<file path="src/rtl/dmem_ctl_if.sv">
// Request/response bus between a requester and the dmem_ctl data memory controller.
// The controller takes the slave modport; the requester takes the master modport.
interface dmem_ctl_if #(
    parameter int ADDR_W = 7
);
    logic              req;
    logic              we;
    logic [1:0]        size;
    logic              sgn;
    logic [ADDR_W+1:0] addr;
    logic [31:0]       wdata;
    logic              ready;
    logic              ack;
    logic              err;
    logic [31:0]       rdata;

    modport master (
        output req, we, size, sgn, addr, wdata,
        input  ready, ack, err, rdata
    );

    modport slave (
        input  req, we, size, sgn, addr, wdata,
        output ready, ack, err, rdata
    );
endinterface

</file>
<file path="src/rtl/dmem_ctl.sv">
// Wait-state data memory controller: byte/half/word loads and stores with alignment faults.
// Optional macro DMEM_CTL_CLEAR_EN makes reset clear every memory word.
module dmem_ctl #(
    parameter int ADDR_W = 7,
    parameter int WAIT   = 1
) (
    input logic      clk,
    input logic      rst,
    dmem_ctl_if.slave bus
);
    localparam int          DEPTH    = 2 ** ADDR_W;
    localparam logic [3:0]  CNT_LOAD = (WAIT > 0) ? 4'(WAIT - 1) : 4'd0;

    typedef enum logic [1:0] {
        ST_IDLE,
        ST_WAIT,
        ST_RESP
    } state_t;

    state_t            r_state;
    state_t            w_next;
    logic [3:0]        r_waitCnt;

    logic              r_we;
    logic [1:0]        r_size;
    logic              r_sgn;
    logic [ADDR_W+1:0] r_addr;
    logic [31:0]       r_wdata;

    logic              r_err;
    logic [31:0]       r_rdata;

    logic [31:0]       r_mem [DEPTH];

    logic              w_accept;
    logic              w_enterResp;
    logic              w_we;
    logic [1:0]        w_size;
    logic              w_sgn;
    logic [ADDR_W+1:0] w_addr;
    logic [31:0]       w_wdata;
    logic [ADDR_W-1:0] w_idx;
    logic              w_fault;
    logic [3:0]        w_be;
    logic [31:0]       w_laneData;
    logic              w_memWe;
    logic [31:0]       w_word;
    logic [7:0]        w_byte;
    logic [15:0]       w_half;
    logic [31:0]       w_loadVal;

    assign w_accept = (r_state == ST_IDLE) && bus.req;

    always_ff @(posedge clk or negedge rst) begin
        if (!rst) begin
            r_state <= ST_IDLE;
        end else begin
            r_state <= w_next;
        end
    end

    always_comb begin
        w_next = r_state;
        case (r_state)
            ST_IDLE: begin
                if (w_accept) begin
                    w_next = (WAIT == 0) ? ST_RESP : ST_WAIT;
                end
            end
            ST_WAIT: begin
                if (r_waitCnt == 4'd0) begin
                    w_next = ST_RESP;
                end
            end
            ST_RESP: w_next = ST_IDLE;
            default: w_next = ST_IDLE;
        endcase
    end

    always_ff @(posedge clk or negedge rst) begin
        if (!rst) begin
            r_waitCnt <= 4'd0;
        end else if (w_accept && (WAIT > 0)) begin
            r_waitCnt <= CNT_LOAD;
        end else if ((r_state == ST_WAIT) && (r_waitCnt != 4'd0)) begin
            r_waitCnt <= r_waitCnt - 4'd1;
        end
    end

    always_ff @(posedge clk or negedge rst) begin
        if (!rst) begin
            r_we    <= 1'b0;
            r_size  <= 2'b00;
            r_sgn   <= 1'b0;
            r_addr  <= '0;
            r_wdata <= 32'd0;
        end else if (w_accept) begin
            r_we    <= bus.we;
            r_size  <= bus.size;
            r_sgn   <= bus.sgn;
            r_addr  <= bus.addr;
            r_wdata <= bus.wdata;
        end
    end

    // With WAIT=0 the access completes on its acceptance edge, so live inputs are used then.
    always_comb begin
        if (r_state == ST_IDLE) begin
            w_we    = bus.we;
            w_size  = bus.size;
            w_sgn   = bus.sgn;
            w_addr  = bus.addr;
            w_wdata = bus.wdata;
        end else begin
            w_we    = r_we;
            w_size  = r_size;
            w_sgn   = r_sgn;
            w_addr  = r_addr;
            w_wdata = r_wdata;
        end
    end

    assign w_enterResp = (w_next == ST_RESP);
    assign w_idx       = w_addr[ADDR_W+1:2];

    always_comb begin
        w_fault    = 1'b0;
        w_be       = 4'b0000;
        w_laneData = w_wdata;
        case (w_size)
            2'b00: begin
                w_be       = 4'b0001 << w_addr[1:0];
                w_laneData = {4{w_wdata[7:0]}};
            end
            2'b01: begin
                w_fault    = w_addr[0];
                w_be       = w_addr[1] ? 4'b1100 : 4'b0011;
                w_laneData = {2{w_wdata[15:0]}};
            end
            2'b10: begin
                w_fault = (w_addr[1:0] != 2'b00);
                w_be    = 4'b1111;
            end
            default: w_fault = 1'b1;
        endcase
    end

    // Gated by rst so a request seen while reset is held can never reach memory.
    assign w_memWe = w_enterResp && w_we && !w_fault && rst;

`ifdef DMEM_CTL_CLEAR_EN
    always_ff @(posedge clk or negedge rst) begin
        if (!rst) begin
            for (int i = 0; i < DEPTH; i++) begin
                r_mem[i] <= 32'd0;
            end
        end else if (w_memWe) begin
            for (int i = 0; i < 4; i++) begin
                if (w_be[i]) begin
                    r_mem[w_idx][i*8 +: 8] <= w_laneData[i*8 +: 8];
                end
            end
        end
    end
`else
    always_ff @(posedge clk) begin
        if (w_memWe) begin
            for (int i = 0; i < 4; i++) begin
                if (w_be[i]) begin
                    r_mem[w_idx][i*8 +: 8] <= w_laneData[i*8 +: 8];
                end
            end
        end
    end
`endif

    assign w_word = r_mem[w_idx];
    assign w_byte = w_word[{w_addr[1:0], 3'b000} +: 8];
    assign w_half = w_word[{w_addr[1], 4'b0000} +: 16];

    always_comb begin
        w_loadVal = w_word;
        case (w_size)
            2'b00:   w_loadVal = w_sgn ? {{24{w_byte[7]}}, w_byte} : {24'd0, w_byte};
            2'b01:   w_loadVal = w_sgn ? {{16{w_half[15]}}, w_half} : {16'd0, w_half};
            default: w_loadVal = w_word;
        endcase
    end

    always_ff @(posedge clk or negedge rst) begin
        if (!rst) begin
            r_err   <= 1'b0;
            r_rdata <= 32'd0;
        end else begin
            r_err   <= w_enterResp && w_fault;
            r_rdata <= (w_enterResp && !w_we && !w_fault) ? w_loadVal : 32'd0;
        end
    end

    assign bus.ready = (r_state == ST_IDLE);
    assign bus.ack   = (r_state == ST_RESP);
    assign bus.err   = r_err;
    assign bus.rdata = r_rdata;

endmodule

</file>
<file path="src/flat_wrapper.sv">
// flat-port wrapper written by rule: the top's interface ports become plain ports
module dmem_ctl_flat 
#(
    parameter int ADDR_W = 7,
    parameter int WAIT   = 1
)
  (clk, rst, bus_req, bus_we, bus_size, bus_sgn, bus_addr, bus_wdata, bus_ready, bus_ack, bus_err, bus_rdata);
  dmem_ctl_if #(.ADDR_W(ADDR_W)) bus_i ();
  input logic clk;
  input logic rst;
  input wire logic [$bits(bus_i.req)-1:0] bus_req;
  input wire logic [$bits(bus_i.we)-1:0] bus_we;
  input wire logic [$bits(bus_i.size)-1:0] bus_size;
  input wire logic [$bits(bus_i.sgn)-1:0] bus_sgn;
  input wire logic [$bits(bus_i.addr)-1:0] bus_addr;
  input wire logic [$bits(bus_i.wdata)-1:0] bus_wdata;
  output wire logic [$bits(bus_i.ready)-1:0] bus_ready;
  output wire logic [$bits(bus_i.ack)-1:0] bus_ack;
  output wire logic [$bits(bus_i.err)-1:0] bus_err;
  output wire logic [$bits(bus_i.rdata)-1:0] bus_rdata;
  assign bus_i.req = bus_req;
  assign bus_i.we = bus_we;
  assign bus_i.size = bus_size;
  assign bus_i.sgn = bus_sgn;
  assign bus_i.addr = bus_addr;
  assign bus_i.wdata = bus_wdata;
  assign bus_ready = bus_i.ready;
  assign bus_ack = bus_i.ack;
  assign bus_err = bus_i.err;
  assign bus_rdata = bus_i.rdata;
  dmem_ctl #(.ADDR_W(ADDR_W), .WAIT(WAIT)) u_core (.clk(clk), .rst(rst), .bus(bus_i));
endmodule
</file>
<file path="config.mk">
export PLATFORM = ihp-sg13g2
export DESIGN_NAME = dmem_ctl_flat
export DESIGN_NICKNAME = d
export VERILOG_FILES = /design/src/rtl/dmem_ctl_if.sv /design/src/rtl/dmem_ctl.sv /design/src/flat_wrapper.sv
export SDC_FILE = /design/constraint.sdc
export NUM_CORES = 2
export LEC_CHECK = 0
export BUFFER_PORTS_ARGS = -buffer_cell sg13g2_buf_2
export CORE_MARGIN = 35
export CORE_UTILIZATION = 36
export CTS_BUF_LIST = sg13g2_buf_8
export DETAILED_ROUTE_END_ITERATION = 6
export GPL_TIMING_DRIVEN = 0
export RECOVER_POWER = 50
export SETUP_SLACK_MARGIN = 0.02
export SYNTH_ARGS = -nofsm -noshare
export SYNTH_HDL_FRONTEND = slang
export SYNTH_SLANG_ARGS = --single-unit
</file>
<file path="constraint.sdc">
create_clock -name clk -period 7.1 [get_ports clk]
set_clock_uncertainty 0.05 [all_clocks]
set_input_delay 0.355 -clock clk [delete_from_list [all_inputs] [get_ports clk]]
set_output_delay 0.355 -clock clk [all_outputs]
set_load 0.05 [all_outputs]
</file>
# [Word-level counts from Yosys, hierarchy flattened]
# Memory sizes are Yosys's and may differ from the RTL's.
# Index checks and enable logic that the tools add are counted.
[word_totals] inputBits=48 ramBits=4096 ff_bits=84 wordCells=65 romBits=0 n_memories=1 latch_bits=0 output_inout_bits=35
[mem_list] name="u_core.r_mem" depth=128 width=32 read_ports=1 rd_clocked_by_memory_dff=0 write_ports=1 line_no="dmem_ctl.sv:33" text="logic [31:0] r_mem [DEPTH];"
[op_classes] magnitude_cmp=0 reduce_logical=16 bitwise=0 muxes=30 div=0 eq_ne=5 mul=0 addsub=1 n_shift=3
[ops] op="32-bit two-way mux" count=4
[ops] op="32-bit one-hot mux with 2 select lines" count=2
[ops] op="32-bit by 6-bit variable part select with 16-bit output" count=1
[ops] op="32-bit by 6-bit variable part select with 8-bit output" count=1
[ops] op="1-bit two-way mux" count=14
[ops] op="4-bit two-way mux" count=3
[ops] op="4-bit one-hot mux with 3 select lines" count=1
[ops] op="9-bit two-way mux" count=1
[ops] op="1-bit logical AND" count=8
[ops] op="2-bit equality test, second input constant" count=3
[ops] op="2-bit two-way mux" count=3
[ops] op="2-bit by 1-bit equality test with 1-bit output, second input constant" count=2
[ops] op="2-bit zero test" count=2
[ops] op="4-bit zero test" count=1
[ops] op="2-bit one-hot mux with 2 select lines" count=1
[ops] op="2-bit nonzero test" count=2
[ops] op="4-bit nonzero test" count=1
[ops] op="1-bit by 2-bit << shifter with 4-bit output, first input constant" count=1
[ops] op="4-bit by 1-bit subtractor with 4-bit output, second input constant" count=1
[ops] op="1-bit one-hot mux with 3 select lines" count=1
[ops] op="1-bit zero test" count=2

# [Depth between registers and ports, before layout]
[logic_depth] depth_word=10 mapped_depth=20 ltp_nobuf=12

# [Worst setup path before layout]
# Ideal clock, no wire load.
[synth_path] kind="register to register" startpoint="register u_core.r_state[1]" endpoint="register u_core.r_rdata[29], in the netlist u_core.bus.rdata[29]" period_less_slack_ns=2.307 path_stages_with_launch=19 t_arrival_ns=2.132 slack_ns=4.793 path_cell_list="dfrbpq_1 -> buf_16 -> or2_2 -> buf_16 -> buf_16 -> o21ai_1 -> buf_4 -> buf_4 -> mux2_1 -> a22oi_1 -> nor2_1 -> nor4_1 -> nand3_1 -> or4_1 -> mux2_1 -> o21ai_1 -> buf_8 -> buf_16 -> nand3_1"
[synth_between] elab_chain_len=8 word_cells_on_any_way=27
[synth_rtl] element="start, declared" line_no="dmem_ctl.sv:20" text="state_t r_state;"
[synth_rtl] element="start signal, assigned" line_no="dmem_ctl.sv:58" text="r_state <= w_next;"
[synth_rtl] element="branches (longest 7 deep; another with memory 128 x 32 bit)"
[synth_rtl] element="32-bit two-way mux *" line_no="dmem_ctl.sv:196" text="r_rdata <= (w_enterResp && !w_we && !w_fault) ? w_loadVal : 32'd0;"
[synth_rtl] element="end signal, assigned" line_no="dmem_ctl.sv:196"
[synth_rtl] element="end, declared" line_no="dmem_ctl.sv:31" text="logic [31:0] r_rdata;"
# Mark *: on every way between the ends.
# A chain may end at the register's enable or synchronous reset.

# [Worst setup path in the final report]
[layout_path] startpoint="register u_core.r_state[1]" endpoint="memory u_core.r_mem[109][17]"
[layout_between] elab_chain_len=10 word_cells_on_any_way=27
[layout_rtl] element="2-bit zero test" line_no="dmem_ctl.sv:52, dmem_ctl.sv:64, dmem_ctl.sv:108"
[layout_rtl] element="1-bit logical AND" line_no="dmem_ctl.sv:52" text="assign w_accept = (r_state == ST_IDLE) && bus.req;"
[layout_rtl] element="2-bit two-way mux" line_no="dmem_ctl.sv:66" text="if (w_accept) begin"
[layout_rtl] element="2-bit one-hot mux with 2 select lines" line_no="dmem_ctl.sv:64" text="case (r_state)"
[layout_rtl] element="2-bit equality test" line_no="dmem_ctl.sv:123" text="assign w_enterResp = (w_next == ST_RESP);"
[layout_rtl] element="1-bit logical AND (3 in a row)" line_no="dmem_ctl.sv:149" text="assign w_memWe = w_enterResp && w_we && !w_fault && rst;"
[layout_rtl] element="1-bit two-way mux" line_no="dmem_ctl.sv:167" text="if (w_memWe) begin"
[layout_rtl] element="1-bit two-way mux (not written as such)" line_no="dmem_ctl.sv:170" text="r_mem[w_idx][i*8 +: 8] <= w_laneData[i*8 +: 8];"
[layout_rtl] element="end, declared" line_no="dmem_ctl.sv:33"
# Several ways; a longest one is shown, not always the timed one.

==> impl_metrics.yaml <==
timing:
  drv_fanout: 43
  tightest_slew_ns: 1.45
  maxSlewHeadroom_pct: 42.3
  finalHoldViolCount: 0
  setup_viol: 728
  fin_ws_ns: -0.302
  finalCritPeriodShare_pct: 104
  whs_ns: 0.252
  fmaxAchievable_ghz: 0.135
  fin_crit_ns: 7.40
  drv_slew: 0
  setup_tns_ns: -68.64
clocking:
  htree_num_levels: 7
  cts_buffer_depth: 5
  cts-buffers-inserted: 720
  clock_tree.root_cell: "buf_8"
  clk_pin_slew_ns: 0.03
  cts_tree: "done"
  clock_latency_ns: 0.69
  cts.sinks: 4180
drt:
  first_pass_iters: 6
  drc: 0
  drt-initial-drc-count: 27408
  detail-route-antenna-nets: 0
  vias: 170390
  routed_wl_um: 1550000
  via_per_inst: 7.75
  avgRoutedWirePerCell_um: 70.6
floorplanning:
  placementRows: 258
  coreArea_mm2: 0.957
  die_w_um: 1050
  die_h_um: 1050
  die_area_mm2: 1.11
  initial_core_util_pct: 36.2
  num_io_pins: 83
  tap_cells: 0
worst_setup_path:
  cp.buffers_inverters: 21
  cpPeakStageDelay_ns: 0.61
  cp_slowest_cell: "buf_1"
  end_kind: "flip-flop"
  required_ns: 7.61
  path_max_fanout: 8
  crit_arrival_ns: 7.91
  startpoint_type: "flip-flop"
  cp_top_family: "buffers and inverters"
  cp_common_cell: "buf_1"
  crit_cells: 26
  reg2reg_depth: 26
  worstSetupPathType: "reg -> reg"
flow_run:
  cap_violations: 7
global_route:
  grt.overflow.total: 0
  grt_pass1_wl_um: 1910000
  antenna_found_initial: 163
  grt_pass1_vias: 150917
  grt_usage_pct: 17.2
  grt_start_max_net_pins: 17
final_layout:
  final_cells: 21992
  layout.nets: 21901
  syn2layout_area_growth_pct: 16.4
  drive_above_1_share_pct: 8.10
  nFillCells: 56080
power_and_ir_drop:
  p_switching_mw: 27.8
  netSwitchingFraction_pct: 37.6
  fin_total_pwr_mw: 74.0
  ir_drop_mv: 9.78
  pwr-share-comb_pct: 34.3
  p_seq_share_pct: 46.5
  p_int_mw: 46.2
  p_clk_share_pct: 19.3
  leakage_nw: 36800
  cellPowerDensity_mw_per_mm2: 184
placed_design:
  hpwl_um: 1210000
  place_inst: 21046
  gp_congestion: 0.616
  io_buffer_count: 74
yosys:
  postSynthCellCount: 15642
  yosysSeqAreaShare_pct: 59.1
  synth_top_flop_cell: "dfrbpq_1"
  ys_ff_latch: 4180
  netlist_area_mm2: 0.347
  yosysUniqueCellTypes: 35
  ys_warn_count: 1
  avgSynthCellArea_um2: 22.2
status:
  status: "finished, violations left"
  failed_checks: "capacitance limit, fanout limit, setup timing"
worst_hold_path:
  hp-class: "reg -> reg"
  hold_depth: 2
-- what timing repair did --
action,in CTS,in global routing
endpoints found under the setup margin,1374,166
pin swaps,4,3
hold buffers,82,0
setup buffers,2,1
hold endpoints to repair,75,0
resized for setup,58,15
-- cell families after synthesis --
kind of cell           synth area share, %
DFF                                   59.1
muxes                                 18.9
AOI/OAI and AO/OA                     9.43
and+or+nand+nor                       6.56
buffers and inverters                 6.00
other                              0.00209
-- final timing paths --
| check | from | end | slack [ns] |
|---|---|---|---|
| max | u_core.r_state[1] | u_core.r_mem[109][17] | -0.30 |
| min | u_core.r_mem[97][5] | u_core.r_mem[97][5] | 0.25 |
| max reg2reg | u_core.r_state[1] | u_core.r_mem[109][17] | -0.30 |
| min reg2reg | u_core.r_mem[97][5] | u_core.r_mem[97][5] | 0.25 |
| max in group asynchronous | rst | u_core.bus.rdata[28] | 5.55 |
| min in group asynchronous | rst | u_core.r_wdata[17] | 0.41 |
-- layout make-up --
type                       instances  area (µm²)  share of cell area (%)
sequential                      4180      205000                    50.8
multi-input combinational       9526      121000                    30.0
tie                             4096       29700                    7.37
buffer                          1920       18400                    4.57
clock buffer                     731       17200                    4.28
timing repair buffer            1394       11200                    2.79
antenna                          127         691                   0.171
inverter                          15        83.5                  0.0207
clock inverter                     3        18.1                 0.00450
-- through the flow --
stage	worst slack, ns	area, µm²	utilization [%]
4_1_cts	0.0528	405000	42.3
3_5_place_dp	-2.04	386000	40.4
3_3_place_gp	2.12	377000	39.4
2_1_floorplan	4.79	376000	-
5_1_grt	-0.000738	403000	42.1
6_report	-0.302	403000	42.2
-- power by group through the flow --
stage / clock network (mW) / logic [mW] / registers (mW)
final: 14.3 / 25.4 / 34.4
after global routing: 14.6 / 25.1 / 34.4
after floorplan: 0 / 8.48 / 34.5
after detailed placement: 0 / 23.9 / 34.7
after CTS: 13.8 / 24.0 / 34.4
after global placement: 0 / 20.6 / 34.7
-- layout by cell type, fill, tap and decap left out, types with 16 or more instances in the layout --
cell,n
a21oi_1,1088
a221oi_1,29
a22oi_1,1954
and2_1,49
antennanp,127
buf_1,2202
buf_2,660
buf_4,277
buf_8,797
dfrbpq_1,4180
dlygate4sd3_1,82
inv_1,16
mux2_1,3613
nand2_1,278
nand2b_1,30
nand3_1,117
nand4_1,423
nor2_1,1269
nor2b_1,51
nor3_1,416
o21ai_1,113
or2_1,34
tiehi,4096
-- layer usage --
metal	global-route usage (%)	vias to the layer above	routed length, µm
Metal1	-	68616	-
Metal2	32.9	82383	543000
Metal3	28.5	16482	686000
Metal4	6.59	2909	265000
Metal5	1.59	-	58200
-- synthesized netlist by cell type (29+ instances only) --
cell type	instances	share of area, %
o21ai_1	113	0.30
buf_8	121	0.82
nor3_1	416	1.1
nor2b_1	51	0.13
a22oi_1	1954	6.1
nand3_1	117	0.31
dfrbpq_1	4180	59
nand4_1	423	1.3
buf_2	936	2.5
or2_1	34	0.089
nand2b_1	30	0.079
buf_1	490	1.0
and2_1	49	0.13
nand2_1	279	0.58
buf_4	360	1.5
nor2_1	1282	2.7
a221oi_1	29	0.12
mux2_1	3612	19
a21oi_1	1088	2.8
-- registers in the layout (all words and copies together), names as in the netlist --
name	cells
u_core.bus.err	1
u_core.bus.rdata	32
u_core.r_sgn	1
u_core.r_wdata	32
u_core.r_waitCnt	4
u_core.r_size	2
u_core.r_mem	4096
u_core.r_addr	9
u_core.r_we	1
u_core.r_state	2
-- worst reg2reg max path, stage delays in order, from the launching register on --
cell and delay (ns):
dfrbpq_1 0.21, buf_16 0.09, buf_1 0.21, or2_2 0.17, buf_16 0.08, buf_1 0.31
buf_16 0.17, buf_1 0.30, mux2_1 0.22, buf_4 0.17, buf_16 0.11, buf_1 0.61
buf_1 0.33, buf_1 0.36, buf_2 0.47, buf_1 0.20, buf_1 0.42, nand2_1 0.16
buf_4 0.14, buf_1 0.46, buf_4 0.25, buf_1 0.37, buf_4 0.21, buf_1 0.41
nor3_1 0.19, buf_2 0.39, mux2_1 0.25
Note: power is estimated with default switching activity, not from simulation.
